==> src/rtl/vx_tcu_drl_norm_pkg.sv <==
// -----------------------------------------------------------------------------
// vx_tcu_drl_norm_pkg
// Shared constants for the tensor-core dot-product-result normalizer:
//   - rounding-mode encoding (only round-to-nearest-even is used today)
//   - bit positions of the {OF, UF, NX} exception flags
//   - internal exponent width and a rounding-increment helper
// -----------------------------------------------------------------------------
package vx_tcu_drl_norm_pkg;

  typedef enum logic [2:0] {
    RM_RNE = 3'd0,  // nearest, ties to even
    RM_RTZ = 3'd1,  // toward zero
    RM_RDN = 3'd2,  // toward -inf
    RM_RUP = 3'd3,  // toward +inf
    RM_RMM = 3'd4   // nearest, ties away from zero
  } rnd_mode_e;

  // fflags = {OF, UF, NX}
  localparam int FFLAG_NX = 0;
  localparam int FFLAG_UF = 1;
  localparam int FFLAG_OF = 2;
  localparam int FFLAG_W  = 3;

  // Signed biased exponent width inside the pipe; wide enough for
  // exp_in (10 b unsigned) plus the msb position and a rounding carry.
  localparam int EXP_W = 12;

  // Returns 1 when the truncated mantissa must be incremented by one ulp.
  function automatic logic round_inc(input rnd_mode_e rm,
                                     input logic      sign,
                                     input logic      lsb,
                                     input logic      guard,
                                     input logic      sticky);
    logic inc;
    inc = 1'b0;
    case (rm)
      RM_RNE:  inc = guard & (lsb | sticky);
      RM_RTZ:  inc = 1'b0;
      RM_RDN:  inc = sign & (guard | sticky);
      RM_RUP:  inc = ~sign & (guard | sticky);
      RM_RMM:  inc = guard;
      default: inc = 1'b0;
    endcase
    return inc;
  endfunction

endpackage

==> src/rtl/vx_tcu_drl_norm_lzc.sv <==
// -----------------------------------------------------------------------------
// vx_tcu_drl_norm_lzc
// Combinational leading-zero counter.
//   data_in : N-bit vector
//   cnt_out : number of zeros above the most significant set bit
//             (0 when data_in is all zero; callers detect zero separately)
// -----------------------------------------------------------------------------
module vx_tcu_drl_norm_lzc #(
  parameter int N = 30
) (
  input  logic [N-1:0]         data_in,
  output logic [$clog2(N)-1:0] cnt_out
);

  localparam int CW = $clog2(N);

  // Scan upward so the highest set bit is the last one to write the count.
  always_comb begin
    cnt_out = '0;
    for (int i = 0; i < N; i++) begin
      if (data_in[i]) cnt_out = CW'(N - 1 - i);
    end
  end

endmodule

==> src/rtl/vx_tcu_drl_norm.sv <==
// -----------------------------------------------------------------------------
// vx_tcu_drl_norm
// Normalizes a signed fixed-point accumulator sum and packs it into IEEE-754
// binary32 (round-to-nearest-even, no subnormals). Three-stage elastic pipe:
//   S0 sign/abs -> S1 leading-zero count + left shift -> S2 round + pack
//
// Ports
//   clk, reset             single clock, asynchronous active-high reset
//   valid_in / ready_in    input handshake (transfer on valid_in & ready_in)
//   req_id_in [31:0]       request tag, carried alongside the data
//   sig_in [WA-1:0]        signed significand, value = sig x 2^(exp-127-FRAC)
//   sticky_in              OR of bits already discarded upstream
//   exp_in [9:0]           unsigned biased common exponent
//   valid_out / ready_out  output handshake
//   req_id_out [31:0]      tag of the result beat
//   result [31:0]          binary32 result
//   fflags [2:0]           {OF, UF, NX}
// -----------------------------------------------------------------------------
module vx_tcu_drl_norm
  import vx_tcu_drl_norm_pkg::*;
#(
  parameter string INSTANCE_ID = "",
  parameter int    WA          = 30,
  parameter int    FRAC        = 24
) (
  input  logic          clk,
  input  logic          reset,
  input  logic          valid_in,
  output logic          ready_in,
  input  logic [31:0]   req_id_in,
  input  logic [WA-1:0] sig_in,
  input  logic          sticky_in,
  input  logic [9:0]    exp_in,
  output logic          valid_out,
  input  logic          ready_out,
  output logic [31:0]   req_id_out,
  output logic [31:0]   result,
  output logic [2:0]    fflags
);

  localparam int LZW = $clog2(WA);
  // Normalized magnitude padded with two zero lsbs so that mantissa, guard
  // and sticky slices exist for any WA >= 24.
  localparam int NW  = WA + 2;

  localparam logic signed [EXP_W-1:0] EXP_INF  = EXP_W'(255);
  localparam logic signed [EXP_W-1:0] EXP_ZERO = '0;

  // ---------------------------------------------------------------------------
  // Handshake chain: a stage may load when empty or when it drains this cycle.
  // ---------------------------------------------------------------------------
  logic s0_valid_q, s0_valid_d;
  logic s1_valid_q, s1_valid_d;
  logic s2_valid_q, s2_valid_d;

  logic s0_ready, s1_ready, s2_ready;
  logic s0_load, s1_load, s2_load;

  assign s2_ready = !s2_valid_q || ready_out;
  assign s1_ready = !s1_valid_q || s2_ready;
  assign s0_ready = !s0_valid_q || s1_ready;

  assign s0_load  = valid_in   && s0_ready;
  assign s1_load  = s0_valid_q && s1_ready;
  assign s2_load  = s1_valid_q && s2_ready;

  assign ready_in = s0_ready;

  always_comb begin
    s0_valid_d = s0_ready ? valid_in   : s0_valid_q;
    s1_valid_d = s1_ready ? s0_valid_q : s1_valid_q;
    s2_valid_d = s2_ready ? s1_valid_q : s2_valid_q;
  end

  always_ff @(posedge clk or posedge reset) begin
    if (reset) begin
      s0_valid_q <= 1'b0;
      s1_valid_q <= 1'b0;
      s2_valid_q <= 1'b0;
    end else begin
      // NOTE: sequential state uses non-blocking assignments so every flop
      // samples the pre-edge value of its neighbours, independent of order.
      s0_valid_q <= s0_valid_d;
      s1_valid_q <= s1_valid_d;
      s2_valid_q <= s2_valid_d;
    end
  end

  // ---------------------------------------------------------------------------
  // S0: sign / absolute value. The most negative input maps to 2^(WA-1),
  // which is representable as WA-bit unsigned.
  // ---------------------------------------------------------------------------
  logic          s0_sign_q,   s0_sign_d;
  logic [WA-1:0] s0_mag_q,    s0_mag_d;
  logic          s0_sticky_q, s0_sticky_d;
  logic [9:0]    s0_exp_q,    s0_exp_d;
  logic [31:0]   s0_id_q,     s0_id_d;

  always_comb begin
    // NOTE: every always_comb output gets a default first (here: hold), so no
    // path leaves a variable unassigned and no latch is inferred.
    s0_sign_d   = s0_sign_q;
    s0_mag_d    = s0_mag_q;
    s0_sticky_d = s0_sticky_q;
    s0_exp_d    = s0_exp_q;
    s0_id_d     = s0_id_q;
    if (s0_load) begin
      s0_sign_d   = sig_in[WA-1];
      s0_mag_d    = sig_in[WA-1] ? (~sig_in + WA'(1)) : sig_in;
      s0_sticky_d = sticky_in;
      s0_exp_d    = exp_in;
      s0_id_d     = req_id_in;
    end
  end

  // ---------------------------------------------------------------------------
  // S1: leading-zero count, left shift, biased exponent
  //   E = exp_in - FRAC + p,  p = WA-1-lz
  // ---------------------------------------------------------------------------
  logic [LZW-1:0]          s0_lz;
  logic                    s1_sign_q,   s1_sign_d;
  logic [WA-1:0]           s1_norm_q,   s1_norm_d;
  logic                    s1_sticky_q, s1_sticky_d;
  logic signed [EXP_W-1:0] s1_exp_q,    s1_exp_d;
  logic [31:0]             s1_id_q,     s1_id_d;

  vx_tcu_drl_norm_lzc #(
    .N (WA)
  ) u_lzc (
    .data_in (s0_mag_q),
    .cnt_out (s0_lz)
  );

  always_comb begin
    s1_sign_d   = s1_sign_q;
    s1_norm_d   = s1_norm_q;
    s1_sticky_d = s1_sticky_q;
    s1_exp_d    = s1_exp_q;
    s1_id_d     = s1_id_q;
    if (s1_load) begin
      s1_sign_d   = s0_sign_q;
      s1_norm_d   = s0_mag_q << s0_lz;
      s1_sticky_d = s0_sticky_q;
      s1_exp_d    = EXP_W'(s0_exp_q) + EXP_W'(WA - 1 - FRAC) - EXP_W'(s0_lz);
      s1_id_d     = s0_id_q;
    end
  end

  // ---------------------------------------------------------------------------
  // S2: round to nearest even and pack. After normalization the msb of the
  // shifted magnitude is 1 unless the magnitude was zero.
  // ---------------------------------------------------------------------------
  logic [NW-1:0]           s2_ext;
  logic                    s2_zero;
  logic [22:0]             s2_mant;
  logic                    s2_guard;
  logic                    s2_rsticky;
  logic                    s2_inc;
  logic [23:0]             s2_mant_r;
  logic signed [EXP_W-1:0] s2_exp_r;
  logic [31:0]             s2_pack;
  logic [FFLAG_W-1:0]      s2_flags;

  logic [31:0]             s2_result_q, s2_result_d;
  logic [2:0]              s2_fflags_q, s2_fflags_d;
  logic [31:0]             s2_id_q,     s2_id_d;

  always_comb begin
    s2_ext     = {s1_norm_q, 2'b00};
    s2_zero    = !s2_ext[NW-1];
    s2_mant    = s2_ext[NW-2 -: 23];
    s2_guard   = s2_ext[NW-25];
    s2_rsticky = (|s2_ext[NW-26:0]) | s1_sticky_q;
    s2_inc     = round_inc(RM_RNE, s1_sign_q, s2_mant[0], s2_guard, s2_rsticky);

    // A carry out of the 23-bit mantissa leaves it all zero and bumps E.
    s2_mant_r  = {1'b0, s2_mant} + 24'(s2_inc);
    s2_exp_r   = s1_exp_q + EXP_W'(s2_mant_r[23]);

    s2_flags   = '0;
    if (s2_zero) begin
      s2_pack            = 32'h0000_0000;
      s2_flags[FFLAG_NX] = s1_sticky_q;
    end else if (s2_exp_r >= EXP_INF) begin
      s2_pack            = {s1_sign_q, 8'hFF, 23'd0};
      s2_flags[FFLAG_OF] = 1'b1;
      s2_flags[FFLAG_NX] = 1'b1;
    end else if (s2_exp_r <= EXP_ZERO) begin
      s2_pack            = {s1_sign_q, 31'd0};
      s2_flags[FFLAG_UF] = 1'b1;
      s2_flags[FFLAG_NX] = 1'b1;
    end else begin
      s2_pack            = {s1_sign_q, s2_exp_r[7:0], s2_mant_r[22:0]};
      s2_flags[FFLAG_NX] = s2_guard | s2_rsticky;
    end

    s2_result_d = s2_result_q;
    s2_fflags_d = s2_fflags_q;
    s2_id_d     = s2_id_q;
    if (s2_load) begin
      s2_result_d = s2_pack;
      s2_fflags_d = s2_flags;
      s2_id_d     = s1_id_q;
    end
  end

  // NOTE: datapath registers carry no reset; the valid bits alone decide
  // whether their contents mean anything, so resetting them buys nothing.
  always_ff @(posedge clk) begin
    s0_sign_q   <= s0_sign_d;
    s0_mag_q    <= s0_mag_d;
    s0_sticky_q <= s0_sticky_d;
    s0_exp_q    <= s0_exp_d;
    s0_id_q     <= s0_id_d;

    s1_sign_q   <= s1_sign_d;
    s1_norm_q   <= s1_norm_d;
    s1_sticky_q <= s1_sticky_d;
    s1_exp_q    <= s1_exp_d;
    s1_id_q     <= s1_id_d;

    s2_result_q <= s2_result_d;
    s2_fflags_q <= s2_fflags_d;
    s2_id_q     <= s2_id_d;
  end

  assign valid_out  = s2_valid_q;
  assign result     = s2_result_q;
  assign fflags     = s2_fflags_q;
  assign req_id_out = s2_id_q;

endmodule

==> config.mk <==
export PLATFORM = ihp-sg13g2
export DESIGN_NAME = vx_tcu_drl_norm
export DESIGN_NICKNAME = d
export VERILOG_FILES = /design/src/rtl/vx_tcu_drl_norm_pkg.sv /design/src/rtl/vx_tcu_drl_norm_lzc.sv /design/src/rtl/vx_tcu_drl_norm.sv
export SDC_FILE = /design/constraint.sdc
export NUM_CORES = 1
export LEC_CHECK = 0
export ABC_AREA = 1
export BUFFER_PORTS_ARGS = -buffer_cell sg13g2_buf_2
export CAP_MARGIN = 20
export CORE_ASPECT_RATIO = 0.75
export CORE_MARGIN = 20
export CORE_UTILIZATION = 53
export CTS_CLUSTER_SIZE = 8
export DETAILED_ROUTE_END_ITERATION = 6
export PLACE_DENSITY = 0.77
export RECOVER_POWER = 50
export SYNTH_ARGS = -nofsm -noshare
export SYNTH_HDL_FRONTEND = slang
export SYNTH_SLANG_ARGS = --single-unit
==> constraint.sdc <==
create_clock -name clk -period 3.05 [get_ports clk]
set_clock_uncertainty 0.05 [all_clocks]
set_input_delay 0 -clock clk [delete_from_list [all_inputs] [get_ports clk]]
set_output_delay 0 -clock clk [all_outputs]
set_load 0.02 [all_outputs]
==> ihp-sg13g2_excerpts/config.mk <==
# Some lines of ihp-sg13g2/config.mk
# The design's config.mk overrides what is set with ?=.
export DONT_USE_CELLS += \
sg13g2_lgcp_1 \
sg13g2_sighold \
sg13g2_slgcp_1 \
sg13g2_dfrbp_2
export MIN_ROUTING_LAYER    ?= Metal2
export MAX_ROUTING_LAYER    ?= Metal5
==> ihp-sg13g2_excerpts/tech.lef <==
# Some lines of ihp-sg13g2/lef/sg13g2_tech.lef
LAYER Metal1
  TYPE ROUTING ;
  DIRECTION HORIZONTAL ;
  PITCH 0.42 ;
  WIDTH 0.16 ;
END Metal1
LAYER Metal2
  TYPE ROUTING ;
  DIRECTION VERTICAL ;
  PITCH 0.48 ;
  WIDTH 0.20 ;
END Metal2
LAYER Metal3
  TYPE ROUTING ;
  DIRECTION HORIZONTAL ;
  PITCH 0.42 ;
  WIDTH 0.20 ;
END Metal3
LAYER Metal4
  TYPE ROUTING ;
  DIRECTION VERTICAL ;
  PITCH 0.48 ;
  WIDTH 0.20 ;
END Metal4
LAYER Metal5
  TYPE ROUTING ;
  DIRECTION HORIZONTAL ;
  PITCH 0.42 ;
  WIDTH 0.20 ;
END Metal5
# Some lines of ihp-sg13g2/lef/sg13g2_stdcell.lef
SITE CoreSite
  CLASS CORE ;
  SIZE 0.48 BY 3.78 ;
END CoreSite
==> ihp-sg13g2_excerpts/setRC.tcl <==
# Some lines of ihp-sg13g2/setRC.tcl
# Resistance in kohm and capacitance in pF, per um of wire. Final timing uses extracted values instead.
set_layer_rc -layer Metal2 -resistance 2.53519E-03 -capacitance 1.69121E-04
set_layer_rc -layer Metal3 -resistance 1.54329E-03 -capacitance 1.82832E-04
set_layer_rc -layer Metal4 -resistance 6.31424E-04 -capacitance 1.66454E-04
set_layer_rc -layer Metal5 -resistance 6.84051E-04 -capacitance 8.57431E-05
set_wire_rc -signal -resistance 2.07259E-03 -capacitance 1.73072E-04
set_wire_rc -clock -resistance 2.48603E-03 -capacitance 1.44812E-04
==> ihp-sg13g2_excerpts/cells.lib <==
/* An excerpt, not the whole library; the values are those that the flow read. It holds, for a
   selection of cell families, the type with the most instances after synthesis. It also covers part
   of the worst setup path after synthesis. Some of that path's arcs have their delay table, with
   only the index points near the path's slews and loads. Other cells, attributes and tables are
   omitted. */
/* ihp-sg13g2/lib/sg13g2_stdcell_typ_1p20V_25C.lib */
library (sg13g2_stdcell_typ_1p20V_25C) {
  delay_model : table_lookup;
  capacitive_load_unit (1,pf);
  leakage_power_unit : "1pW";
  time_unit : "1ns";
  voltage_unit : "1V";
  input_threshold_pct_fall : 50;
  input_threshold_pct_rise : 50;
  nom_temperature : 25;
  nom_voltage : 1.2;
  output_threshold_pct_fall : 50;
  output_threshold_pct_rise : 50;
  slew_lower_threshold_pct_fall : 20;
  slew_lower_threshold_pct_rise : 20;
  slew_upper_threshold_pct_fall : 80;
  slew_upper_threshold_pct_rise : 80;
  operating_conditions (sg13g2_stdcell_typ_1p20V_25C) {
    process : 1;
    temperature : 25;
    voltage : 1.2;
  }
  lu_table_template (TIMING_DELAY_7x7ds1) {
    variable_1 : input_net_transition;
    variable_2 : total_output_net_capacitance;
  }
  cell (sg13g2_a21oi_2) {
    area : 14.5152;
    pin (Y) {
      direction : "output";
      function : "!((A1*A2)+B1)";
      timing () {
        related_pin : "A2";
        timing_sense : negative_unate;
        timing_type : combinational;
        cell_rise (TIMING_DELAY_7x7ds1) {
          index_1 ("0.0186, 0.0966");
          index_2 ("0.001, 0.0468, 0.078");
          values ( \
            "0.0509954, 0.185723, 0.276053", \
            "0.0785486, 0.218856, 0.309313" \
          );
        }
      }
    }
    pin (A1) {
      direction : "input";
      capacitance : 0.00581304;
    }
    pin (A2) {
      direction : "input";
      capacitance : 0.00608028;
    }
    pin (B1) {
      direction : "input";
      capacitance : 0.00564011;
    }
  }
  cell (sg13g2_dfrbpq_1) {
    area : 48.9888;
    cell_leakage_power : 510.516;
    pin (Q) {
      direction : "output";
      function : "IQ";
      timing () {
        related_pin : "CLK";
        timing_sense : non_unate;
        timing_type : rising_edge;
        cell_rise (TIMING_DELAY_7x7ds1) {
          index_1 ("0.0186, 0.0966");
          index_2 ("0.001, 0.0234");
          values ( \
            "0.156312, 0.221556", \
            "0.193883, 0.259702" \
          );
        }
      }
    }
    pin (CLK) {
      direction : "input";
      capacitance : 0.00276968;
    }
    pin (D) {
      direction : "input";
      capacitance : 0.00141962;
    }
    pin (RESET_B) {
      direction : "input";
      capacitance : 0.00508666;
    }
    ff (IQ,IQN) {
      clear : "RESET_B'";
      clocked_on : "CLK";
      next_state : "D";
    }
  }
  cell (sg13g2_inv_1) {
    area : 5.4432;
    cell_leakage_power : 63.0032;
    pin (Y) {
      direction : "output";
      function : "!(A)";
    }
    pin (A) {
      direction : "input";
      capacitance : 0.00286745;
    }
  }
  cell (sg13g2_inv_2) {
    area : 7.2576;
    pin (Y) {
      direction : "output";
      function : "!(A)";
      timing () {
        related_pin : "A";
        timing_sense : negative_unate;
        timing_type : combinational;
        cell_rise (TIMING_DELAY_7x7ds1) {
          index_1 ("0.0966, 0.174");
          index_2 ("0.001, 0.0468");
          values ( \
            "0.0336635, 0.126716", \
            "0.0413265, 0.160105" \
          );
        }
      }
    }
    pin (A) {
      direction : "input";
      capacitance : 0.00567488;
    }
  }
  cell (sg13g2_nand2_1) {
    area : 7.2576;
    cell_leakage_power : 81.2456;
    pin (Y) {
      direction : "output";
      function : "!(A*B)";
    }
    pin (A) {
      direction : "input";
      capacitance : 0.00288593;
    }
    pin (B) {
      direction : "input";
      capacitance : 0.00297812;
    }
  }
  cell (sg13g2_nand3_1) {
    area : 9.072;
    pin (Y) {
      direction : "output";
      function : "!(A*B*C)";
      timing () {
        related_pin : "A";
        timing_sense : negative_unate;
        timing_type : combinational;
        cell_fall (TIMING_DELAY_7x7ds1) {
          index_1 ("0.0186, 0.0966, 0.174, 0.3294");
          index_2 ("0.001, 0.0234");
          values ( \
            "0.0439296, 0.180243", \
            "0.0694206, 0.217081", \
            "0.0856332, 0.252329", \
            "0.108146, 0.311207" \
          );
        }
      }
    }
    pin (A) {
      direction : "input";
      capacitance : 0.00287977;
    }
    pin (B) {
      direction : "input";
      capacitance : 0.00300949;
    }
    pin (C) {
      direction : "input";
      capacitance : 0.00297917;
    }
  }
  cell (sg13g2_nor2_1) {
    area : 7.2576;
    cell_leakage_power : 82.9235;
    pin (Y) {
      direction : "output";
      function : "!(A+B)";
    }
    pin (A) {
      direction : "input";
      capacitance : 0.00304068;
    }
    pin (B) {
      direction : "input";
      capacitance : 0.00291906;
    }
  }
  cell (sg13g2_nor2_2) {
    area : 10.8864;
    pin (Y) {
      direction : "output";
      function : "!(A+B)";
      timing () {
        related_pin : "B";
        timing_sense : negative_unate;
        timing_type : combinational;
        cell_rise (TIMING_DELAY_7x7ds1) {
          index_1 ("0.0186, 0.0966, 0.174");
          index_2 ("0.001, 0.0234");
          values ( \
            "0.0310609, 0.0993172", \
            "0.0515849, 0.133242", \
            "0.062146, 0.161613" \
          );
        }
      }
    }
    pin (A) {
      direction : "input";
      capacitance : 0.00580332;
    }
    pin (B) {
      direction : "input";
      capacitance : 0.00560432;
    }
  }
  cell (sg13g2_o21ai_1) {
    area : 9.072;
    cell_leakage_power : 126.64;
    pin (Y) {
      direction : "output";
      function : "!((A1+A2)*B1)";
      timing () {
        related_pin : "A2";
        timing_sense : negative_unate;
        timing_type : combinational;
        cell_rise (TIMING_DELAY_7x7ds1) {
          index_1 ("0.0186, 0.0966");
          index_2 ("0.001, 0.0234, 0.039");
          values ( \
            "0.0584838, 0.216364, 0.323736", \
            "0.0878974, 0.251992, 0.359716" \
          );
        }
      }
    }
    pin (A1) {
      direction : "input";
      capacitance : 0.00337155;
    }
    pin (A2) {
      direction : "input";
      capacitance : 0.0033406;
    }
    pin (B1) {
      direction : "input";
      capacitance : 0.00320963;
    }
  }
  cell (sg13g2_xnor2_1) {
    area : 14.5152;
    pin (Y) {
      direction : "output";
      function : "!(A^B)";
      timing () {
        related_pin : "B";
        timing_sense : non_unate;
        timing_type : combinational;
        cell_rise (TIMING_DELAY_7x7ds1) {
          index_1 ("0.0186, 0.0966, 0.174, 0.3294");
          index_2 ("0.001, 0.0234");
          values ( \
            "0.04714, 0.18021", \
            "0.0754391, 0.216223", \
            "0.0931871, 0.250497", \
            "0.117208, 0.310498" \
          );
        }
      }
    }
    pin (A) {
      direction : "input";
      capacitance : 0.00562179;
    }
    pin (B) {
      direction : "input";
      capacitance : 0.00508831;
    }
  }
}
Word level (Yosys, flattened, before mapping)
Index checks and enable logic that the tools add are counted.
Operators by class
  add/sub/neg operators: 5
  magnitude comparators: 2
  shifts and indexed selects: 1
  muxes and demuxes: 38
  bitwise logic cells: 6
  reduce and logical (&&, ||, !) cells: 12
Operator list (number)
  $mux W5: 30
  $mux W31: 2
  $add A30 B1 Y30 const B: 1
  $not A30 Y30: 1
  $shl A30 B5 Y30: 1
  $mux W29: 1
  $add A23 B1 Y24: 1
  $add A12 B1 Y12: 1
  $ge A12 B9 Y1 const B: 1
  $le A12 B1 Y1 const B: 1
  $sub A11 B5 Y12: 1
  $add A10 B3 Y11 const B: 1
  $mux W1: 5
  $reduce_or A5 Y1: 1
  $logic_and A1 B1 Y1: 3
  $logic_not A1 Y1: 3
  $logic_or A1 B1 Y1: 3
  $or A1 B1 Y1: 3
  $reduce_or A3 Y1: 1
  $reduce_or A2 Y1: 1
  $and A1 B1 Y1: 1
  $not A1 Y1: 1
Word-level totals
  register bits: 220
  input bits: 77
  output and inout port bits: 69
  logic and storage cells: 84

Depth between registers and ports, before layout
  depth after elaboration: 31
  depth in mapped cells: 41
  gate-level depth less buffers: 40

Hierarchy
A second synthesis with hierarchy kept.
Unflattened totals
  cell total of the unflattened synthesis: 1453
  area, all modules: 21712.4 µm²
Modules (own cells, without submodules)
  vx_tcu_drl_norm: instances 1, cells an instance 1356, area an instance 20850.6 µm², sequential area each 10777.5 µm²
  vx_tcu_drl_norm_lzc: instances 1, cells an instance 97, area an instance 861.8 µm², sequential area each 0.0 µm²

Worst setup path before layout
OpenSTA, ideal clock, no wires.
  path kind: register -> register
  start: register s1_norm_q[5]
  end: register s2_result_q[18] (netlist: result[18])
  library setup time: 0.127 ns
  arrival: 2.856 ns
  required time: 2.873 ns
  setup slack: 0.017 ns
  cell stages (with the launch flop): 30
  path buffers: 1
  period minus slack after synthesis: 3.033 ns
  cell sequence: dfrbpq_1 -> nand2_2 -> inv_4 -> nand4_1 -> inv_2 -> nand3_1 -> nor2_2 -> nand4_1 -> nor2_2 -> nand2_2 -> nor2_2 -> nand2_2 -> nor2_2 -> nand2_2 -> nor2_2 -> nand2_2 -> nor2_2 -> nand2_2 -> nor2_2 -> nand2_2 -> nor4_2 -> nand3_1 -> nor2_2 -> nand4_1 -> xnor2_1 -> inv_1 -> a21oi_2 -> nand2_2 -> buf_8 -> o21ai_1
Between the ends
  word-level cells in the longest chain between the ends: 5
  elaborated cells on any way between the ends: 6
  classes of those cells: 2 x add/sub; 2 x order compare; 1 x bitwise; 1 x reduce/logical
Ends and longest elaborated chain
  from (decl): line vx_tcu_drl_norm.sv:122  | logic [WA-1:0] s1_norm_q, s1_norm_d;
  from (signal assigned): line vx_tcu_drl_norm.sv:217  | s1_norm_q <= s1_norm_d;
  $and A1 B1 Y1 (*): line vx_tcu_drl_norm_pkg.sv:37  | RM_RNE: inc = guard & (lsb | sticky);
  $add A23 B1 Y24 (*): line vx_tcu_drl_norm.sv:177  | s2_mant_r = {1'b0, s2_mant} + 24'(s2_inc);
  $add A12 B1 Y12: line vx_tcu_drl_norm.sv:178  | s2_exp_r = s1_exp_q + EXP_W'(s2_mant_r[23]);
  $ge A12 B9 Y1 / $le A12 B1 Y1 (equally long branches): line vx_tcu_drl_norm.sv:184, vx_tcu_drl_norm.sv:188
  $reduce_or A3 Y1 (no source line)
  to (signal assigned): line vx_tcu_drl_norm.sv:222  | s2_result_q <= s2_result_d;
  to (decl): line vx_tcu_drl_norm.sv:164  | logic [31:0] s2_result_q, s2_result_d;
Mark *: on every way between the ends. The rest lies on a longest branch, timed or not.
A chain may end at the register's enable or synchronous reset.

Worst setup path after layout
  start: register s1_norm_q[6]
  end: register s2_result_q[21] (netlist: result[21])
Between the ends
  word-level cells in the longest chain between the ends: 6
  elaborated cells on any way between the ends: 7
  classes of those cells: 2 x add/sub; 2 x order compare; 2 x bitwise; 1 x reduce/logical
Ends and longest elaborated chain (line)
  $or A1 B1 Y1: vx_tcu_drl_norm_pkg.sv:37
  $and A1 B1 Y1: vx_tcu_drl_norm_pkg.sv:37
  $add A23 B1 Y24 (*): vx_tcu_drl_norm.sv:177
  $add A12 B1 Y12: vx_tcu_drl_norm.sv:178
  $ge A12 B9 Y1 / $le A12 B1 Y1 (equally long branches): vx_tcu_drl_norm.sv:184, vx_tcu_drl_norm.sv:188
  $reduce_or A3 Y1 (no source line)
Marks and branches as above.

Use of the excerpt's cells after synthesis
Cells by type
  nand2_1: number 249, area 1807.1 µm²
  dfrbpq_1: number 220, area 10777.5 µm²
  inv_1: number 161, area 876.4 µm²
  nor2_1: number 159, area 1154.0 µm²
  o21ai_1: number 152, area 1378.9 µm²
  nand3_1: number 87, area 789.3 µm²
  xnor2_1: number 30, area 435.5 µm²
  nor2_2: number 8, area 87.1 µm²
  a21oi_2: number 2, area 29.0 µm²
  inv_2: number 1, area 7.3 µm²
  other types (21): number 342, area 3557.7 µm²
  all cells: number 1411, area 20899.7 µm²

Slew, load and delay along the worst setup path after synthesis
OpenSTA, ideal clock, no wires.
Launch
  path kind: register -> register
  launch clock arrival: 0.0000 ns
Arcs
  dfrbpq_1: arc CLK to Q, edge in and out rise to rise, input slew 0.0000 ns, fanout 4, output load 0.0152 pF, arc delay 0.1885 ns, output arrival 0.1885 ns
  nand2_2: arc B to Y, edge in and out rise to fall, input slew 0.0715 ns, fanout 3, output load 0.0167 pF, arc delay 0.0870 ns, output arrival 0.2755 ns
  inv_4: arc A to Y, edge in and out fall to rise, input slew 0.0669 ns, fanout 3, output load 0.0088 pF, arc delay 0.0327 ns, output arrival 0.3082 ns
  nand4_1: arc A to Y, edge in and out rise to fall, input slew 0.0254 ns, fanout 3, output load 0.0113 pF, arc delay 0.1422 ns, output arrival 0.4504 ns
  inv_2: arc A to Y, edge in and out fall to rise, input slew 0.1607 ns, fanout 2, output load 0.0058 pF, arc delay 0.0521 ns, output arrival 0.5025 ns
  nand3_1: arc A to Y, edge in and out rise to fall, input slew 0.0431 ns, fanout 3, output load 0.0112 pF, arc delay 0.1157 ns, output arrival 0.6182 ns
  nor2_2: arc B to Y, edge in and out fall to rise, input slew 0.1174 ns, fanout 4, output load 0.0117 pF, arc delay 0.0956 ns, output arrival 0.7138 ns
  nand4_1: arc A to Y, edge in and out rise to fall, input slew 0.0810 ns, fanout 3, output load 0.0112 pF, arc delay 0.1623 ns, output arrival 0.8760 ns
  nor2_2: arc B to Y, edge in and out fall to rise, input slew 0.1624 ns, fanout 2, output load 0.0086 pF, arc delay 0.0934 ns, output arrival 0.9694 ns
  nand2_2: arc A to Y, edge in and out rise to fall, input slew 0.0772 ns, fanout 3, output load 0.0112 pF, arc delay 0.0694 ns, output arrival 1.0388 ns
  nor2_2: arc B to Y, edge in and out fall to rise, input slew 0.0550 ns, fanout 2, output load 0.0086 pF, arc delay 0.0659 ns, output arrival 1.1047 ns
  nand2_2: arc A to Y, edge in and out rise to fall, input slew 0.0592 ns, fanout 3, output load 0.0112 pF, arc delay 0.0635 ns, output arrival 1.1682 ns
  [6 not listed]
  nor2_2: arc B to Y, edge in and out fall to rise, input slew 0.0518 ns, fanout 2, output load 0.0086 pF, arc delay 0.0649 ns, output arrival 1.6275 ns
  nand2_2: arc A to Y, edge in and out rise to fall, input slew 0.0587 ns, fanout 4, output load 0.0139 pF, arc delay 0.0699 ns, output arrival 1.6974 ns
  nor4_2: arc D to Y, edge in and out fall to rise, input slew 0.0593 ns, fanout 4, output load 0.0140 pF, arc delay 0.1541 ns, output arrival 1.8515 ns
  nand3_1: arc A to Y, edge in and out rise to fall, input slew 0.1805 ns, fanout 2, output load 0.0105 pF, arc delay 0.1581 ns, output arrival 2.0096 ns
  nor2_2: arc B to Y, edge in and out fall to rise, input slew 0.1324 ns, fanout 3, output load 0.0110 pF, arc delay 0.0968 ns, output arrival 2.1064 ns
  nand4_1: arc A to Y, edge in and out rise to fall, input slew 0.0814 ns, fanout 2, output load 0.0105 pF, arc delay 0.1569 ns, output arrival 2.2633 ns
  xnor2_1: arc B to Y, edge in and out fall to rise, input slew 0.1558 ns, fanout 3, output load 0.0117 pF, arc delay 0.1622 ns, output arrival 2.4255 ns
  inv_1: arc A to Y, edge in and out rise to fall, input slew 0.1424 ns, fanout 1, output load 0.0060 pF, arc delay 0.0665 ns, output arrival 2.4920 ns
  a21oi_2: arc A2 to Y, edge in and out fall to rise, input slew 0.0469 ns, fanout 1, output load 0.0060 pF, arc delay 0.0758 ns, output arrival 2.5678 ns
  nand2_2: arc B to Y, edge in and out rise to fall, input slew 0.0547 ns, fanout 6, output load 0.0292 pF, arc delay 0.1096 ns, output arrival 2.6774 ns
  buf_8: arc A to X, edge in and out fall to fall, input slew 0.1026 ns, fanout 10, output load 0.0315 pF, arc delay 0.1131 ns, output arrival 2.7905 ns
  o21ai_1: arc A2 to Y, edge in and out fall to rise, input slew 0.0301 ns, fanout 1, output load 0.0014 pF, arc delay 0.0657 ns, output arrival 2.8562 ns
At the end point
  arrival: 2.8562 ns
  required time: 2.8729 ns
  setup slack: 0.0167 ns

==> metrics <==
status finished with violations; failing checks setup timing; Hold Violations, Final 0; Post-Layout Cell Count 2068; Worst-Margin Slew 0.509 ns; post-DR vias/cell 5.50; crit-path max cell delay 0.19 ns; number of remaining DRC errors 0; fmax 0.289 GHz; num tapcells 0; clock tree buffer depth 3; largest net degree at the start of global routing 9; Worst-Skew Late Latency 0.31 ns; YS warnings 1; Post-Synthesis Cells 1411; First-pass DRT Iterations 5; Sink Count 220; Routed WL per cell 23.2 µm; CTS tree built; critical-path maximum fanout 7; first-pass GRT wire length 72700 µm; Setup WS pre-CTS -0.248 ns; max-fanout violation count 0; Max VDD drop 7.49 mV; Slew Viols, Final 0; total global-route track usage 10.5%; Final Cycle Share 114%; Die H 212 µm; die area 57100 µm²; Metal4 wire len 2830 µm; initial DRC count 696; I/O Buffers 145; Metal2 wire length 24100 µm; CTS buffer count 33; routability congestion estimate 0.550; proportion of layout cells with a drive suffix above 1 8.85%; FF+latch count, synth 220; Post-synth top cells nand2_1 (249), dfrbpq_1 (220), inv_1 (161); final WL 48100 µm; hpwl dp 32300 µm; Max Cap Violations 0; post-route minimum period 3.47 ns; Placed Area 24000 µm²; Yosys cell types 31; initial core utilization 54.9%; Leakage Power 830 nW; dpl cells 1811; share of the synthesized area in the top cell type 51.6%; Req. time, crit path 3.16 ns; antenna-violating nets left 0; worst min path class primary input to flop; GRT overflow 0; vias 11400; crit path DAT 3.58 ns; Mapped Area 20900 µm²; antenna violations before repair 0; H-tree depth 2; antenna cells 0; DR WL Metal3 21100 µm; sequential-to-total area share from yosys stat 51.6%; synth top area cells dfrbpq_1 (52%), nand2_1 (8.6%), o21ai_1 (6.6%), a21oi_1 (5.6%), nor2_1 (5.5%); vias in the first global route 11400; RSZ-0062 raised after global routing yes; die width 269 µm; Avg Cell Area, Syn 14.8 µm²; Startpoint Class flop; slowest CP cell dfrbpq_2; max_slew headroom 79.7%; most frequent cell after synthesis nand2_1; Core Region 38100 µm²; Final WS setup -0.416 ns; Layout area overhead 33.8%; CP endpoint kind flop; main flop type after synthesis dfrbpq_1; fin nets 2146; Power Dens Cells 365 nW/µm²; design area 28000 µm²; setup TNS -11.63 ns; area leader, netlist dfrbpq_1; clk root buf buf_8; num rows 44; io pins 146; kind of critical path flop to flop; Setup Viol. Count Final 36; Clock transition at path regs 0.03 ns
[cell usage in the layout (no fill, tap or decap), types with 82 or more instances in the layout]
master         instances
a21oi_1              122
buf_1                301
buf_2                 86
dfrbpq_1             218
dlygate4sd3_1         82
inv_1                158
nand2_1              241
nand3_1               87
nor2_1               152
o21ai_1              152
tiehi                217
[sequential cells by signal (all words and copies together) (netlist names)]
signal / flops
req_id_out: 32
s1_exp_q: 12
s0_valid_q: 1
s1_sticky_q: 1
s1_norm_q: 30
s1_valid_q: 1
s0_mag_q: 30
s1_sign_q: 1
valid_out: 1
s0_exp_q: 10
s1_id_q: 32
s0_id_q: 32
fflags: 3
result: 32
s0_sign_q: 1
s0_sticky_q: 1
[final timing paths]
path	endpoint	depth (start not counted)	from	slack, ns
max in group asynchronous	s1_valid_q$_DFFE_PP0P_	3	reset	2.57
max	result[21]$_SDFFCE_PP0P_	32	s1_norm_q[6]$_SDFFCE_PP0P_	-0.42
min	s0_mag_q[1]$_DFFE_PP_	6	sig_in[0]	0.04
min reg2reg	result[15]$_SDFFCE_PP0P_	2	result[15]$_SDFFCE_PP0P_	0.23
max reg2reg	result[21]$_SDFFCE_PP0P_	32	s1_norm_q[6]$_SDFFCE_PP0P_	-0.42
min in group asynchronous	s0_valid_q$_DFFE_PP0P_	3	reset	0.36
[logic make-up (layout without fill, tap and decap cells)]
kind of cell,Yosys count,after routing,synth area share (%)
muxes,36,36,3.13
buffers and inverters,231,672,6.81
DFF,220,220,51.6
AOI/OAI and AO/OA,293,293,12.9
xor gates and xnor gates,49,49,3.40
other,1,217,0.0347
and+or+nand+nor,581,581,22.2
[timing repair]
item                                   4_1_cts  5_1_grt
setup endpoints to repair                   33       58
setup buffers                              135       29
gates resized for setup                     12       41
hold buffers                                83        0
pin swaps                                   17       27
endpoints found under the hold margin       78        0
[metrics by stage]
stage | hold WS [ns] | total power, W | util, %
6_report | 0.0423 | 0.0102 | 73.5
3_5_place_dp | 0.130 | 0.00775 | 63.1
2_1_floorplan | 0.0641 | 0.00690 | -
4_1_cts | 0.0145 | 0.0102 | 73.1
5_1_grt | 0.0879 | 0.0107 | 73.5
3_3_place_gp | 0.126 | 0.00766 | 63.1
[power breakdown]
part           total [W]  internal, W  switching (W)
sequential       0.00545      0.00508       0.000365
combinational    0.00250     0.000957        0.00155
clock            0.00226      0.00145       0.000807
total             0.0102      0.00749        0.00272
[layout make-up]
type | count | area, µm²
inverters | 163 | 900
clock buffers | 33 | 1390
tie cells | 217 | 1570
fillers | 1688 | 10100
repair buffers | 475 | 4480
flip-flops and latches | 220 | 10800
clock inverters | 1 | 10.9
multi-input cells | 959 | 8840
[critical path: cells and delay by family, from the launching register on]
kind | cells | cell delay, ns
AO/OA/AOI/OAI | 2 | 0.21
buffers and inverters | 7 | 0.53
XOR/XNOR | 1 | 0.19
AND/OR/NAND/NOR | 22 | 2.13
flip-flops | 1 | 0.19
[layer usage]
metal   vias to the layer above  part of all wire [%]  global-route usage, %
Metal1                     5842                     -                      -
Metal2                     5077                    50                   25.7
Metal3                      439                    44                   16.9
Metal4                        8                   5.9                  0.608
Metal5                        -                 0.079                      0
No activity file was read; power rests on OpenSTA's default activity.
